File: config.mk
export PLATFORM = asap7
export DESIGN_NAME = io_bus_arbiter_flat
export DESIGN_NICKNAME = d
export VERILOG_FILES = /design/src/rtl/io_bus_if.sv /design/src/rtl/io_bus_arbiter.sv /design/src/flat_wrapper.sv
export SDC_FILE = /design/constraint.sdc
export NUM_CORES = 1
export LEC_CHECK = 0
export BUFFER_PORTS_ARGS = -buffer_cell BUFx2_ASAP7_75t_R
export CAP_MARGIN = 30
export CORE_AREA = 1 1 16.8 17
export CORNER = TC
export CTS_CLUSTER_DIAMETER = 50
export DETAILED_ROUTE_END_ITERATION = 8
export DIE_AREA = 0 0 17.8 18
export PLACE_DENSITY = 0.71
export SLEW_MARGIN = 15
export SYNTH_ARGS = -nofsm -noshare
export SYNTH_HDL_FRONTEND = slang
export SYNTH_SLANG_ARGS = --single-unit
export TNS_END_PERCENT = 30
File: constraint.sdc
# times in ps, capacitances in fF
create_clock -name clk -period 405 [get_ports clk]
set_input_delay 81 -clock clk [delete_from_list [all_inputs] [get_ports clk]]
set_output_delay 81 -clock clk [all_outputs]
set_load 1 [all_outputs]
File: src/rtl/io_bus_if.sv
// Requester-side handshake bundle for io_bus_arbiter: two requesters sharing one
// completion/read-data return path.
interface io_bus_if;
  logic        req0;
  logic        req1;
  logic        we0;
  logic        we1;
  logic [7:0]  addr0;
  logic [7:0]  addr1;
  logic [31:0] wdata0;
  logic [31:0] wdata1;
  logic        ack0;
  logic        ack1;
  logic [31:0] rdata;

  modport master (
    output req0, req1, we0, we1, addr0, addr1, wdata0, wdata1,
    input  ack0, ack1, rdata
  );

  modport slave (
    input  req0, req1, we0, we1, addr0, addr1, wdata0, wdata1,
    output ack0, ack1, rdata
  );
endinterface

File: src/rtl/io_bus_arbiter.sv
// Round-robin arbiter between CPU (0) and loader (1) onto a decoded bus:
// output ports 0-7, synchronized input ports 8-9, wait-stated memory 10-255.
module io_bus_arbiter #(
  parameter int WAIT_CYCLES = 1
) (
  input  logic        clk,
  input  logic        rst,
  io_bus_if.slave     bus,
  output logic        mem_we,
  output logic        mem_re,
  output logic [7:0]  mem_addr,
  output logic [31:0] mem_wdata,
  input  logic [31:0] mem_rdata,
  output logic        port_we,
  output logic [2:0]  port_addr,
  output logic [31:0] port_wdata,
  input  logic [1:0]  in_ports,
  output logic        busy
);

  typedef enum logic [1:0] {IDLE, ACCESS, WAIT, ACK} state_t;

  state_t      state;
  logic        last_grant;
  logic        gnt;
  logic [3:0]  wait_cnt;
  logic [1:0]  sync_q;
  logic [1:0]  sync_in;
  logic        g_we;
  logic [7:0]  g_addr;
  logic        pick;
  logic        sel_we;
  logic [7:0]  sel_addr;
  logic [31:0] sel_wdata;
  logic        finish;
  logic [31:0] rd_val;

  function automatic logic is_mem(input logic [7:0] a);
    return a >= 8'd10;
  endfunction

  function automatic logic is_in(input logic [7:0] a);
    return a[7:1] == 7'd4;
  endfunction

  function automatic logic is_out(input logic [7:0] a);
    return a < 8'd8;
  endfunction

  always_comb begin
    pick = bus.req1;
    if (bus.req0 && bus.req1) pick = ~last_grant;
    else if (bus.req0)        pick = 1'b0;
    sel_we    = pick ? bus.we1    : bus.we0;
    sel_addr  = pick ? bus.addr1  : bus.addr0;
    sel_wdata = pick ? bus.wdata1 : bus.wdata0;
  end

  // Last strobe cycle: single-cycle ACCESS for ports, final WAIT cycle for memory.
  always_comb begin
    finish = 1'b0;
    if (state == ACCESS) finish = !(is_mem(g_addr) && (WAIT_CYCLES != 0));
    if (state == WAIT)   finish = (wait_cnt == 4'd0);
    rd_val = 32'h0;
    if (!g_we) begin
      if (is_mem(g_addr))     rd_val = mem_rdata;
      else if (is_in(g_addr)) rd_val = {31'b0, sync_in[g_addr[0]]};
    end
  end

  assign busy = (state != IDLE);

  // Granted payload is captured once; later requester changes are ignored.
  always_ff @(posedge clk) begin
    if (state == IDLE && (bus.req0 || bus.req1)) begin
      g_we   <= sel_we;
      g_addr <= sel_addr;
    end
  end

  always_ff @(posedge clk or negedge rst) begin
    if (!rst) begin
      state      <= IDLE;
      last_grant <= 1'b1;
      gnt        <= 1'b0;
      wait_cnt   <= 4'd0;
      sync_q     <= 2'b00;
      sync_in    <= 2'b00;
      bus.ack0   <= 1'b0;
      bus.ack1   <= 1'b0;
      bus.rdata  <= 32'h0;
      mem_we     <= 1'b0;
      mem_re     <= 1'b0;
      mem_addr   <= 8'h0;
      mem_wdata  <= 32'h0;
      port_we    <= 1'b0;
      port_addr  <= 3'h0;
      port_wdata <= 32'h0;
    end else begin
      sync_q  <= in_ports;
      sync_in <= sync_q;
      case (state)
        IDLE: begin
          if (bus.req0 || bus.req1) begin
            gnt   <= pick;
            state <= ACCESS;
            if (is_out(sel_addr) && sel_we) begin
              port_we    <= 1'b1;
              port_addr  <= sel_addr[2:0];
              port_wdata <= sel_wdata;
            end
            if (is_mem(sel_addr)) begin
              mem_we    <= sel_we;
              mem_re    <= !sel_we;
              mem_addr  <= sel_addr;
              mem_wdata <= sel_we ? sel_wdata : 32'h0;
            end
          end
        end
        ACCESS: begin
          port_we    <= 1'b0;
          port_addr  <= 3'h0;
          port_wdata <= 32'h0;
          if (!finish) begin
            state    <= WAIT;
            wait_cnt <= 4'(WAIT_CYCLES - 1);
          end
        end
        WAIT: begin
          if (!finish) wait_cnt <= wait_cnt - 4'd1;
        end
        ACK: begin
          bus.ack0   <= 1'b0;
          bus.ack1   <= 1'b0;
          bus.rdata  <= 32'h0;
          last_grant <= gnt;
          state      <= IDLE;
        end
        default: state <= IDLE;
      endcase
      if (finish) begin
        state     <= ACK;
        bus.ack0  <= ~gnt;
        bus.ack1  <= gnt;
        bus.rdata <= rd_val;
        mem_we    <= 1'b0;
        mem_re    <= 1'b0;
        mem_addr  <= 8'h0;
        mem_wdata <= 32'h0;
      end
    end
  end

endmodule

File: src/flat_wrapper.sv
// flat-port wrapper written by rule: the top's interface ports become plain ports
module io_bus_arbiter_flat 
#(
  parameter int WAIT_CYCLES = 1
)
  (clk, rst, mem_we, mem_re, mem_addr, mem_wdata, mem_rdata, port_we, port_addr, port_wdata, in_ports, busy, bus_req0, bus_req1, bus_we0, bus_we1, bus_addr0, bus_addr1, bus_wdata0, bus_wdata1, bus_ack0, bus_ack1, bus_rdata);
  io_bus_if bus_i ();
  input  logic clk;
  input  logic rst;
  output logic mem_we;
  output logic mem_re;
  output logic [7:0] mem_addr;
  output logic [31:0] mem_wdata;
  input  logic [31:0] mem_rdata;
  output logic port_we;
  output logic [2:0] port_addr;
  output logic [31:0] port_wdata;
  input  logic [1:0] in_ports;
  output logic busy;
  input wire logic [$bits(bus_i.req0)-1:0] bus_req0;
  input wire logic [$bits(bus_i.req1)-1:0] bus_req1;
  input wire logic [$bits(bus_i.we0)-1:0] bus_we0;
  input wire logic [$bits(bus_i.we1)-1:0] bus_we1;
  input wire logic [$bits(bus_i.addr0)-1:0] bus_addr0;
  input wire logic [$bits(bus_i.addr1)-1:0] bus_addr1;
  input wire logic [$bits(bus_i.wdata0)-1:0] bus_wdata0;
  input wire logic [$bits(bus_i.wdata1)-1:0] bus_wdata1;
  output wire logic [$bits(bus_i.ack0)-1:0] bus_ack0;
  output wire logic [$bits(bus_i.ack1)-1:0] bus_ack1;
  output wire logic [$bits(bus_i.rdata)-1:0] bus_rdata;
  assign bus_i.req0 = bus_req0;
  assign bus_i.req1 = bus_req1;
  assign bus_i.we0 = bus_we0;
  assign bus_i.we1 = bus_we1;
  assign bus_i.addr0 = bus_addr0;
  assign bus_i.addr1 = bus_addr1;
  assign bus_i.wdata0 = bus_wdata0;
  assign bus_i.wdata1 = bus_wdata1;
  assign bus_ack0 = bus_i.ack0;
  assign bus_ack1 = bus_i.ack1;
  assign bus_rdata = bus_i.rdata;
  io_bus_arbiter #(.WAIT_CYCLES(WAIT_CYCLES)) u_core (.clk(clk), .rst(rst), .bus(bus_i), .mem_we(mem_we), .mem_re(mem_re), .mem_addr(mem_addr), .mem_wdata(mem_wdata), .mem_rdata(mem_rdata), .port_we(port_we), .port_addr(port_addr), .port_wdata(port_wdata), .in_ports(in_ports), .busy(busy));
endmodule
==> metrics.md, run 1 <==
| Metric | Value |
|---|---|
| Switching Share | `37.1%` |
| IO Pins | `233` |
| Skew-Pair Late Insertion Delay | `83 ps` |
| Detail Route Antenna Nets | `0` |
| Delay-heaviest family, CP | `compound AO/OA/AOI/OAI gates` |
| Sinks on Clock Net | `133` |
| Sequential power share | `30.7%` |
| Slowest-stage cell, CP | `OA21x2` |
| M2 WL | `891 um` |
| Final setup violation count | `0` |
| Rows | `58` |
| DRC Markers | `0` |
| CP max stage delay | `93 ps` |
| Buf+Inv Stages, Crit Path | `1` |
| H-Tree Depth | `4` |
| Routability cong. | `0.552` |
| M3 WL | `1090 um` |
| Tcrit/Tclk final | `88.2%` |
| Vias/cell | `6.51` |
| Sw power | `605 uW` |
| Tot Pwr | `1.63 mW` |
| Post-Syn Instances | `695` |
| CTS tree | `done` |
| Cell Area, Synth | `97.9 um^2` |
| Area growth from synthesis to layout | `28.7%` |
| Initial DRT Pass Iterations | `4` |
| Initial Util | `39.6%` |
| Die area | `320 um^2` |
| Vias | `7634` |
| Port Buffers | `232` |
| Die width | `17.8 um` |
| HP Class | `input pin to flip-flop` |
| Slew Limit Fails | `0` |
| Die Y | `18 um` |
| Max-cap violations | `0` |
| Crit Path Category | `flip-flop to flip-flop` |
| Crit path DAT | `420 ps` |
| Slew @ Worst Pin | `198 ps` |
| Placed Area | `121 um^2` |
| Overflow after GRT | `0` |
| M4 Usage GRT | `3.00%` |
| CP Launch Type | `flip-flop` |
| First-pass GRT wire length | `3620 um` |
| Critical Path Fanout Max | `41` |
| Final setup margin | `47.6 ps` |
| WP data required | `468 ps` |
| Core area | `247 um^2` |
| Filler cells | `1367` |
| RSZ-0062 raised after global routing | `false` |
| Antenna Cells | `0` |
| Clock skew | `4.91 ps` |
| M3 Resource Use GR | `16.9%` |
| Final Hold Fails | `0` |
| Outcome | `completed` |
| Seq cells post-synth | `133` |
| Max-slew headroom | `38.1%` |
| Worst path cell trace | `INVx1 -> OR4x1 -> OA21x2 -> AND2x2 -> AO21x2` |
| CTS buffer count | `17` |
| Routed length on M4 | `228 um` |
| Vias in the first global route | `7128` |
| Placed Instances | `1138` |
| Hold WS | `15.5 ps` |
| Syn Area/Cell | `0.141 um^2` |
| Global Route Usage Sum | `8.82%` |
| Critical Path End Type | `flip-flop` |
| Asr flop ratio synth | `93.2%` |
| Clock Pin Slew Worst Setup and Hold Paths | `16 ps` |
| Total Wirelength | `2360 um` |
| Comb pwr share | `46.1%` |
| Fmax | `2.80 GHz` |
| Seq/Total Area, Yosys | `50.7%` |
| First DRT Iteration DRCs | `215` |
| Final nets | `1163` |
| Most Crowded Layer GR | `M2` |
| CTS root buf | `BUFx4` |
| CTS Buffer Depth | `2` |
| Pwr per Cell Area | `12900 nW/um^2` |
| Largest net degree at the start of global routing | `57` |
| Layout cell share with drive strength beyond 1 | `44.1%` |
| Synth warn | `1` |
| M2 usage | `20.0%` |
| Max rail drop VDD | `4750 uV` |
| Place WS | `43.6 ps` |
| Util after Layout | `51.0%` |
| Final design instance area without fill | `126 um^2` |
| Crit path time final | `357 ps` |
| Post-route insts no fill | `1172` |
| Clock share of power | `23.3%` |
| Pint | `1.02 mW` |
| Synth cell types | `38` |
| Leak pwr | `96.7 nW` |
| Detailed Place HPWL | `1760 um` |
| TNS Setup | `0 ps` |
| Post-DR wirelength/cell | `2.01 um` |
| Post-synth top flop | `DFFASRHQNx1` |
cells in the final DEF, fill, tap and decap left out, drive strengths merged, types with 2 or more instances in the layout:
cell       count
DFFHQN         9
NAND2         14
OA21          27
AO32          36
AND4           2
AOI21          4
OAI21          4
OR4            3
AND2          80
AO221          3
AND3          39
AO22           5
BUF          274
INV          141
TIEHI        124
NOR2          36
OR2            2
OR3            2
AO21         113
DFFASRHQN    124
OA211          5
AOI211         2
registers in the layout, indices dropped and copies added, names as in the netlist, 2 cells and up:
| name | count |
|---|---|
| u_core.bus.rdata | 32 |
| u_core.mem_wdata | 32 |
| u_core.port_wdata | 32 |
| u_core.g_addr | 8 |
| u_core.mem_addr | 8 |
| u_core.wait_cnt | 4 |
| u_core.port_addr | 3 |
| u_core.state | 2 |
| u_core.sync_in | 2 |
| u_core.sync_q | 2 |
final cells by class:
class / count / area (um^2) / area share (%)
clock inverters: 10 / 0.875 / 0.695
clock buffers: 22 / 4.07 / 3.23
inverters: 131 / 5.76 / 4.57
tie cells: 124 / 5.42 / 4.31
multi-input cells: 384 / 37.8 / 30.0
flip-flops and latches: 133 / 49.6 / 39.4
repair buffers: 252 / 19.0 / 15.1
well taps: 116 / 3.38 / 2.69
layer usage:
metal  vias to the layer above  share of wire [%]
M1                        2843                  -
M3                         550                 46
M6                           0                  0
M2                        4084                 38
M5                           0                6.2
M4                         157                9.7
M7                           -                  0
path summary, 6_finish.rpt:
check	startpoint	to	slack, ps	cells after the start
setup / recovery	u_core.state[0]	u_core.mem_wdata[15]	48	5
hold reg to reg	u_core.sync_q[1]	u_core.sync_in[1]	47	1
min in group asynchronous	rst	u_core.sync_q[1]	18	1
max in group asynchronous	rst	u_core.wait_cnt[3]	263	2
setup reg to reg	u_core.state[0]	u_core.mem_wdata[15]	48	5
hold / removal	in_ports[1]	u_core.sync_q[1]	15	2
power groups by stage:
stage / clock (mW) / combinational (mW) / sequential (mW)
floorplan: 0 / 0.605 / 0.501
global placement: 0 / 0.750 / 0.505
detailed placement: 0 / 0.755 / 0.506
CTS: 0.383 / 0.756 / 0.500
global route: 0.397 / 0.790 / 0.504
finish: 0.379 / 0.750 / 0.500
synthesized netlist by cell type (2+ instances only):
library cell,n,area share (%)
AND3x1,38,3.4
OR4x1,3,0.31
AND2x2,79,7.1
BUFx12f,3,0.80
OA211x2,5,0.60
OR3x1,2,0.18
AOI21x1,4,0.48
BUFx6f,10,1.5
DFFASRHQNx1,124,48
AO21x1,56,5.0
INVx1,129,5.8
INVx2,2,0.12
AO22x1,3,0.40
DFFHQNx1,9,2.7
AO221x1,3,0.45
AND4x1,2,0.21
BUFx2,32,2.4
OAI21x1,4,0.48
AO32x1,36,4.3
OA21x2,27,2.8
AO22x2,2,0.30
AOI211x1,2,0.36
AO21x2,57,5.9
NOR2x1,36,3.2
OR2x2,2,0.18
NAND2x1,13,1.2
kinds of logic (layout without fill, tap and decap cells):
logic type / Yosys count / in the layout / share of synthesized area [%]
other: 1 / 124 / 0.0447
AO/OA/AOI/OAI: 204 / 204 / 22.2
buffers and inverters: 177 / 415 / 10.6
flip-flops: 133 / 133 / 50.7
AND/OR/NAND/NOR: 180 / 180 / 16.4
repair_timing:
action                                 in CTS  in global routing
setup buffers                               0                  0
gates resized for setup                     0                  0
hold buffers                                2                  0
endpoints found under the hold margin       2                  0
Power figures use the tool's default switching activity.
==> run 2, diff against run 1 <==
- CELL_PAD_IN_SITES_DETAIL_PLACEMENT: unset -> 1
- CELL_PAD_IN_SITES_GLOBAL_PLACEMENT: unset -> 1
- PLACE_DENSITY: 0.71 -> 0.85
==> metrics.md, run 2 (synthesis results as in run 1) <==
| Metric | Value |
|---|---|
| Outcome | `completed (unchanged)` |
| Most common cell after layout, fill and taps aside | `BUFx2 (unchanged)` |
| Pwr per Cell Area | `13400 nW/um^2 (was 12900 nW/um^2)` |
| Vias in the first global route | `7387 (was 7128)` |
| H-Tree Depth | `4 (unchanged)` |
| Routed length on M4 | `226 um (was 228 um)` |
| Slew @ Worst Pin | `149 ps (was 198 ps)` |
| Die width | `17.8 um (unchanged)` |
| Most frequent cells in the layout | `BUFx2, INVx1, DFFASRHQNx1, TIEHIx1, AND2x2 (unchanged)` |
| Final nets | `1164 (was 1163)` |
| M3 WL | `1190 um (was 1090 um)` |
| Detail Route Antenna Nets | `0 (unchanged)` |
| Crit path time final | `358 ps (was 357 ps)` |
| Post-DR wirelength/cell | `2.14 um (was 2.01 um)` |
| Antenna Cells | `0 (unchanged)` |
| CP Launch Type | `flip-flop (unchanged)` |
| Die Y | `18 um (unchanged)` |
| Setup Buffers After CTS | `0 (unchanged)` |
| Core area | `247 um^2 (unchanged)` |
| Final Hold Fails | `0 (unchanged)` |
| Vias | `7644 (was 7634)` |
| Final design instance area without fill | `127 um^2 (was 126 um^2)` |
| Largest net degree at the start of global routing | `44 (was 57)` |
| Overflow after GRT | `0 (unchanged)` |
| WP data required | `467 ps (was 468 ps)` |
| CTS buffer count | `17 (unchanged)` |
| IO Pins | `233 (unchanged)` |
| Area growth from synthesis to layout | `29.8% (was 28.7%)` |
| Slew Limit Fails | `0 (unchanged)` |
| CTS tree | `done (unchanged)` |
| TNS Setup | `0 ps (unchanged)` |
| Layout cell share with drive strength beyond 1 | `44.2% (was 44.1%)` |
| Routability cong. | `0.557 (was 0.552)` |
| Sinks on Clock Net | `133 (unchanged)` |
| Critical Path Fanout Max | `23 (was 41)` |
| Biggest regs | `u_core.bus.rdata: 32 flops, u_core.mem_wdata: 32 flops, u_core.port_wdata: 32 flops (unchanged)` |
| Detailed Place HPWL | `1900 um (was 1760 um)` |
| Max rail drop VDD | `3620 uV (was 4750 uV)` |
| Initial DRT Pass Iterations | `4 (unchanged)` |
| Global Route Usage Sum | `9.43% (was 8.82%)` |
| Skew-Pair Late Insertion Delay | `84 ps (was 83 ps)` |
| Vias/cell | `6.52 (was 6.51)` |
| HP Class | `input pin to async pin (was input pin to flip-flop)` |
| DRC Markers | `0 (unchanged)` |
| CTS Buffer Depth | `2 (unchanged)` |
| Worst path cell trace | `NAND2x2 -> AO21x1 -> AO211x2 -> OA31x2 -> BUFx6f -> AO21x2 (was INVx1 -> OR4x1 -> OA21x2 -> AND2x2 -> AO21x2)` |
| CP max stage delay | `81 ps (was 93 ps)` |
| Max-slew headroom | `53.5% (was 38.1%)` |
| R2r setup slk | `47 ps (was 48 ps)` |
| Fmax | `2.80 GHz (about the same)` |
| Slowest-stage cell, CP | `DFFASRHQNx1 (was OA21x2)` |
| First DRT Iteration DRCs | `185 (was 215)` |
| Crit Path Category | `flip-flop to flip-flop (unchanged)` |
| Die area | `320 um^2 (unchanged)` |
| Final setup violation count | `0 (unchanged)` |
| Total Wirelength | `2510 um (was 2360 um)` |
| RSZ-0062 raised after global routing | `false (unchanged)` |
| Crit path DAT | `420 ps (about the same)` |
| CTS root buf | `BUFx4 (unchanged)` |
| Clock Pin Slew Worst Setup and Hold Paths | `16 ps (about the same)` |
| Placed Area | `121 um^2 (about the same)` |
| Rows | `58 (unchanged)` |
| First-pass GRT wire length | `3850 um (was 3620 um)` |
| Leak pwr | `98.7 nW (was 96.7 nW)` |
| Clock skew | `6.23 ps (was 4.91 ps)` |
| Critical Path End Type | `flip-flop (unchanged)` |
| PostCTS Resize Cnt | `0 (unchanged)` |
| Port Buffers | `232 (unchanged)` |
| Max Used Layer | `M5 (unchanged)` |
| Initial Util | `39.6% (unchanged)` |
| Max-cap violations | `0 (unchanged)` |
| M2 WL | `943 um (was 891 um)` |
| Tcrit/Tclk final | `88.3% (was 88.2%)` |
run 2: cell count changes in the layout (fill, tap and decap cells not counted), sizes merged:
cell | previous run | this run
BUF | 274 | 277
INV | 141 | 139
run 2: area by class of cell:
type / instances / area, um^2
sequential: 133 / 49.6
clock buffer: 24 / 5.15
clock inverter: 8 / 0.685
tie: 124 / 5.42
fill: 1748 / 120
multi-input combinational: 384 / 37.8
tap: 116 / 3.38
inverter: 131 / 5.76
timing repair buffer: 253 / 19.2
run 2: path summary, 6_finish.rpt:
kind / from / end / cells past startpoint
worst max-delay path: u_core.state[0] / u_core.mem_wdata[12] / 6
worst min-delay path: rst / u_core.sync_q[1] / 1
worst max register to register: u_core.state[0] / u_core.mem_wdata[12] / 6
worst min register to register: u_core.sync_q[0] / u_core.sync_in[0] / 1
max in group asynchronous: rst / u_core.mem_wdata[19] / 2
min in group clk: in_ports[0] / u_core.sync_q[0] / 2
run 2: timing repair:
action	in CTS	in global routing
endpoints found under the setup margin	0	0
hold endpoints to repair	2	0
hold buffers	2	0
run 2: through the flow:
stage	setup WS, ps	utilization (%)	total power, mW	std cells	hold WS [ps]
3_5_place_dp	36.8	49.0	1.27	1139	47.7
6_report	47.4	51.5	1.70	1173	8.96
5_1_grt	38.6	51.5	1.77	1173	4.06
4_1_cts	50.8	51.5	1.72	1173	12.3
3_3_place_gp	42.6	49.0	1.26	1139	46.8
2_1_floorplan	110	-	1.11	818	46.6
run 2: routing by layer:
metal	track usage [%]	vias to the layer above
M1	-	2845
M2	20.8	4162
M3	18.6	479
M4	3.12	158
M5	3.82	0
M6	0	0
M7	0	-
run 2: report_power, final:
group | total (mW) | switching [mW] | internal (mW)
registers | 0.500 | 0.0480 | 0.452
logic | 0.762 | 0.401 | 0.361
clock network | 0.441 | 0.166 | 0.275
run 2: critical path: cells and delay by family, from the launching register on:
family	cells	cell delay [ps]
compound gates	4	180
buf+inv	1	42
flops	1	81
simple gates	1	28
==> run 3, diff against run 2 <==
- clock period: 405 -> 456 ps (I/O delays scaled with it)
==> metrics.md, run 3 (synthesis results as in run 1) <==
| Metric | Value |
|---|---|
| Max rail drop VDD | `4670 uV (was 3620 uV)` |
| TNS Setup | `0 ps (unchanged)` |
| Largest net degree at the start of global routing | `57 (was 44)` |
| Die Y | `18 um (unchanged)` |
| IO Pins | `233 (unchanged)` |
| PostCTS Resize Cnt | `0 (unchanged)` |
| Slew Limit Fails | `0 (unchanged)` |
| Core area | `247 um^2 (unchanged)` |
| Skew-Pair Late Insertion Delay | `84 ps (about the same)` |
| Total Wirelength | `2560 um (was 2510 um)` |
| Filler cells | `1745 (was 1748)` |
| HP Class | `input pin to flip-flop (was input pin to async pin)` |
| Critical Path Fanout Max | `31 (was 23)` |
| Final Hold Fails | `0 (unchanged)` |
| Die width | `17.8 um (unchanged)` |
| CTS buffer count | `17 (unchanged)` |
| Global Route Usage Sum | `9.55% (was 9.43%)` |
| Vias in the first global route | `7477 (was 7387)` |
| First DRT Iteration DRCs | `204 (was 185)` |
| CTS Buffer Depth | `2 (unchanged)` |
| Outcome | `completed (unchanged)` |
| Die area | `320 um^2 (unchanged)` |
| H-Tree Depth | `4 (unchanged)` |
| Detail Route Antenna Nets | `0 (unchanged)` |
| Hold buffer count at cts | `0 (was 2)` |
| Final setup margin | `87.2 ps (was 47.4 ps)` |
| Crit path time final | `369 ps (was 358 ps)` |
| DRC Markers | `0 (unchanged)` |
| CTS root buf | `BUFx4 (unchanged)` |
| Setup Buffers After CTS | `0 (unchanged)` |
| Initial Util | `39.6% (unchanged)` |
| Max-slew headroom | `29.5% (was 53.5%)` |
| Rows | `58 (unchanged)` |
| Antenna Cells | `0 (unchanged)` |
| Layout cell share with drive strength beyond 1 | `43.8% (was 44.2%)` |
| CTS tree | `done (unchanged)` |
| Hold WS | `8.14 ps (was 8.96 ps)` |
| Sinks on Clock Net | `133 (unchanged)` |
| Final setup violation count | `0 (unchanged)` |
| Leak pwr | `95.5 nW (was 98.7 nW)` |
| WP data required | `517 ps (was 467 ps)` |
| RSZ-0062 raised after global routing | `false (unchanged)` |
| Most common cell after layout, fill and taps aside | `BUFx2 (unchanged)` |
| Detailed Place HPWL | `1910 um (was 1900 um)` |
| CP Launch Type | `flip-flop (unchanged)` |
| Vias | `7685 (was 7644)` |
| Overflow after GRT | `0 (unchanged)` |
| Biggest regs | `u_core.bus.rdata: 32 flops, u_core.mem_wdata: 32 flops, u_core.port_wdata: 32 flops (unchanged)` |
| Tcrit/Tclk final | `80.9% (was 88.3%)` |
| Vias/cell | `6.59 (was 6.52)` |
| Crit Path Category | `flip-flop to flip-flop (unchanged)` |
| Clock skew | `5.34 ps (was 6.23 ps)` |
| Crit path DAT | `430 ps (was 420 ps)` |
| Fmax | `2.71 GHz (was 2.80 GHz)` |
| Final nets | `1158 (was 1164)` |
| FF+latch area | `49.6 um^2 (unchanged)` |
| Post-DR wirelength/cell | `2.20 um (was 2.14 um)` |
| Place WS | `75.8 ps (was 36.8 ps)` |
| Initial DRT Pass Iterations | `4 (unchanged)` |
| Port Buffers | `232 (unchanged)` |
| Max-cap violations | `0 (unchanged)` |
| Slew @ Worst Pin | `225 ps (was 149 ps)` |
| First-pass GRT wire length | `3920 um (was 3850 um)` |
| Pwr per Cell Area | `11500 nW/um^2 (was 13400 nW/um^2)` |
| Multi-input gate area | `37.8 um^2 (unchanged)` |
| Area growth from synthesis to layout | `27.8% (was 29.8%)` |
| Most frequent cells in the layout | `BUFx2, INVx1, DFFASRHQNx1, TIEHIx1, AND2x2 (unchanged)` |
| Clock Pin Slew Worst Setup and Hold Paths | `15 ps (was 16 ps)` |
| Routability cong. | `0.557 (about the same)` |
| Critical Path End Type | `flip-flop (unchanged)` |
run 3: cell count changes in the layout (fill, tap and decap cells not counted):
cell,previous run,this run
BUFx6f,8,4
BUFx24,3,0
BUFx2,235,233
INVx5,2,4
BUFx10,17,16
BUFx4f,1,0
BUFx8,0,1
INVx3,5,6
run 3: report_power, final:
part / switching [mW] / internal [mW] / total (mW)
Combinational: 0.356 / 0.312 / 0.668
Sequential: 0.0408 / 0.401 / 0.442
Clock: 0.147 / 0.176 / 0.323
Total: 0.544 / 0.889 / 1.43
run 3: area by class of cell:
| type | count | area share [%] |
|---|---|---|
| inverter | 131 | 4.60 |
| clock inverter | 11 | 0.769 |
| tie | 124 | 4.33 |
| clock buffer | 20 | 2.95 |
| sequential | 133 | 39.7 |
| multi-input combinational | 384 | 30.2 |
| timing repair buffer | 247 | 14.8 |
| tap | 116 | 2.70 |
run 3: metal layers:
layer / vias to the layer above / global-route usage [%] / routed length, um
M1: 2832 / - / -
M2: 4174 / 20.2 / 914
M3: 520 / 19.8 / 1250
M4: 159 / 3.28 / 252
M5: 0 / 3.49 / 144
M6: 0 / 0 / 0
M7: - / 0 / 0
run 3: through the flow:
stage / cells / area, um^2 / utilization [%] / total power, mW
2_1_floorplan: 818 / 103 / - / 0.983
3_3_place_gp: 1135 / 120 / 48.8 / 1.11
3_5_place_dp: 1135 / 120 / 48.8 / 1.12
4_1_cts: 1166 / 125 / 50.7 / 1.44
5_1_grt: 1166 / 125 / 50.7 / 1.49
6_report: 1166 / 125 / 50.7 / 1.43
run 3: worst max-delay path, stage by stage (launching register included):
cell and delay [ps]:
DFFASRHQNx1 67, BUFx3 37, INVx1 29, OR4x1 58
NOR2x1 88, AO32x1 55
run 3: worst paths after layout:
check / endpoint / cells past startpoint / from / slack, ps
min in group asynchronous: u_core.bus.rdata[5] / 1 / rst / 19
worst min register to register: u_core.sync_in[0] / 1 / u_core.sync_q[0] / 47
worst max register to register: u_core.bus.rdata[21] / 5 / u_core.state[0] / 87
worst max-delay path: u_core.bus.rdata[21] / 5 / u_core.state[0] / 87
worst min-delay path: u_core.sync_q[0] / 1 / in_ports[0] / 8
max in group asynchronous: u_core.mem_wdata[19] / 2 / rst / 291
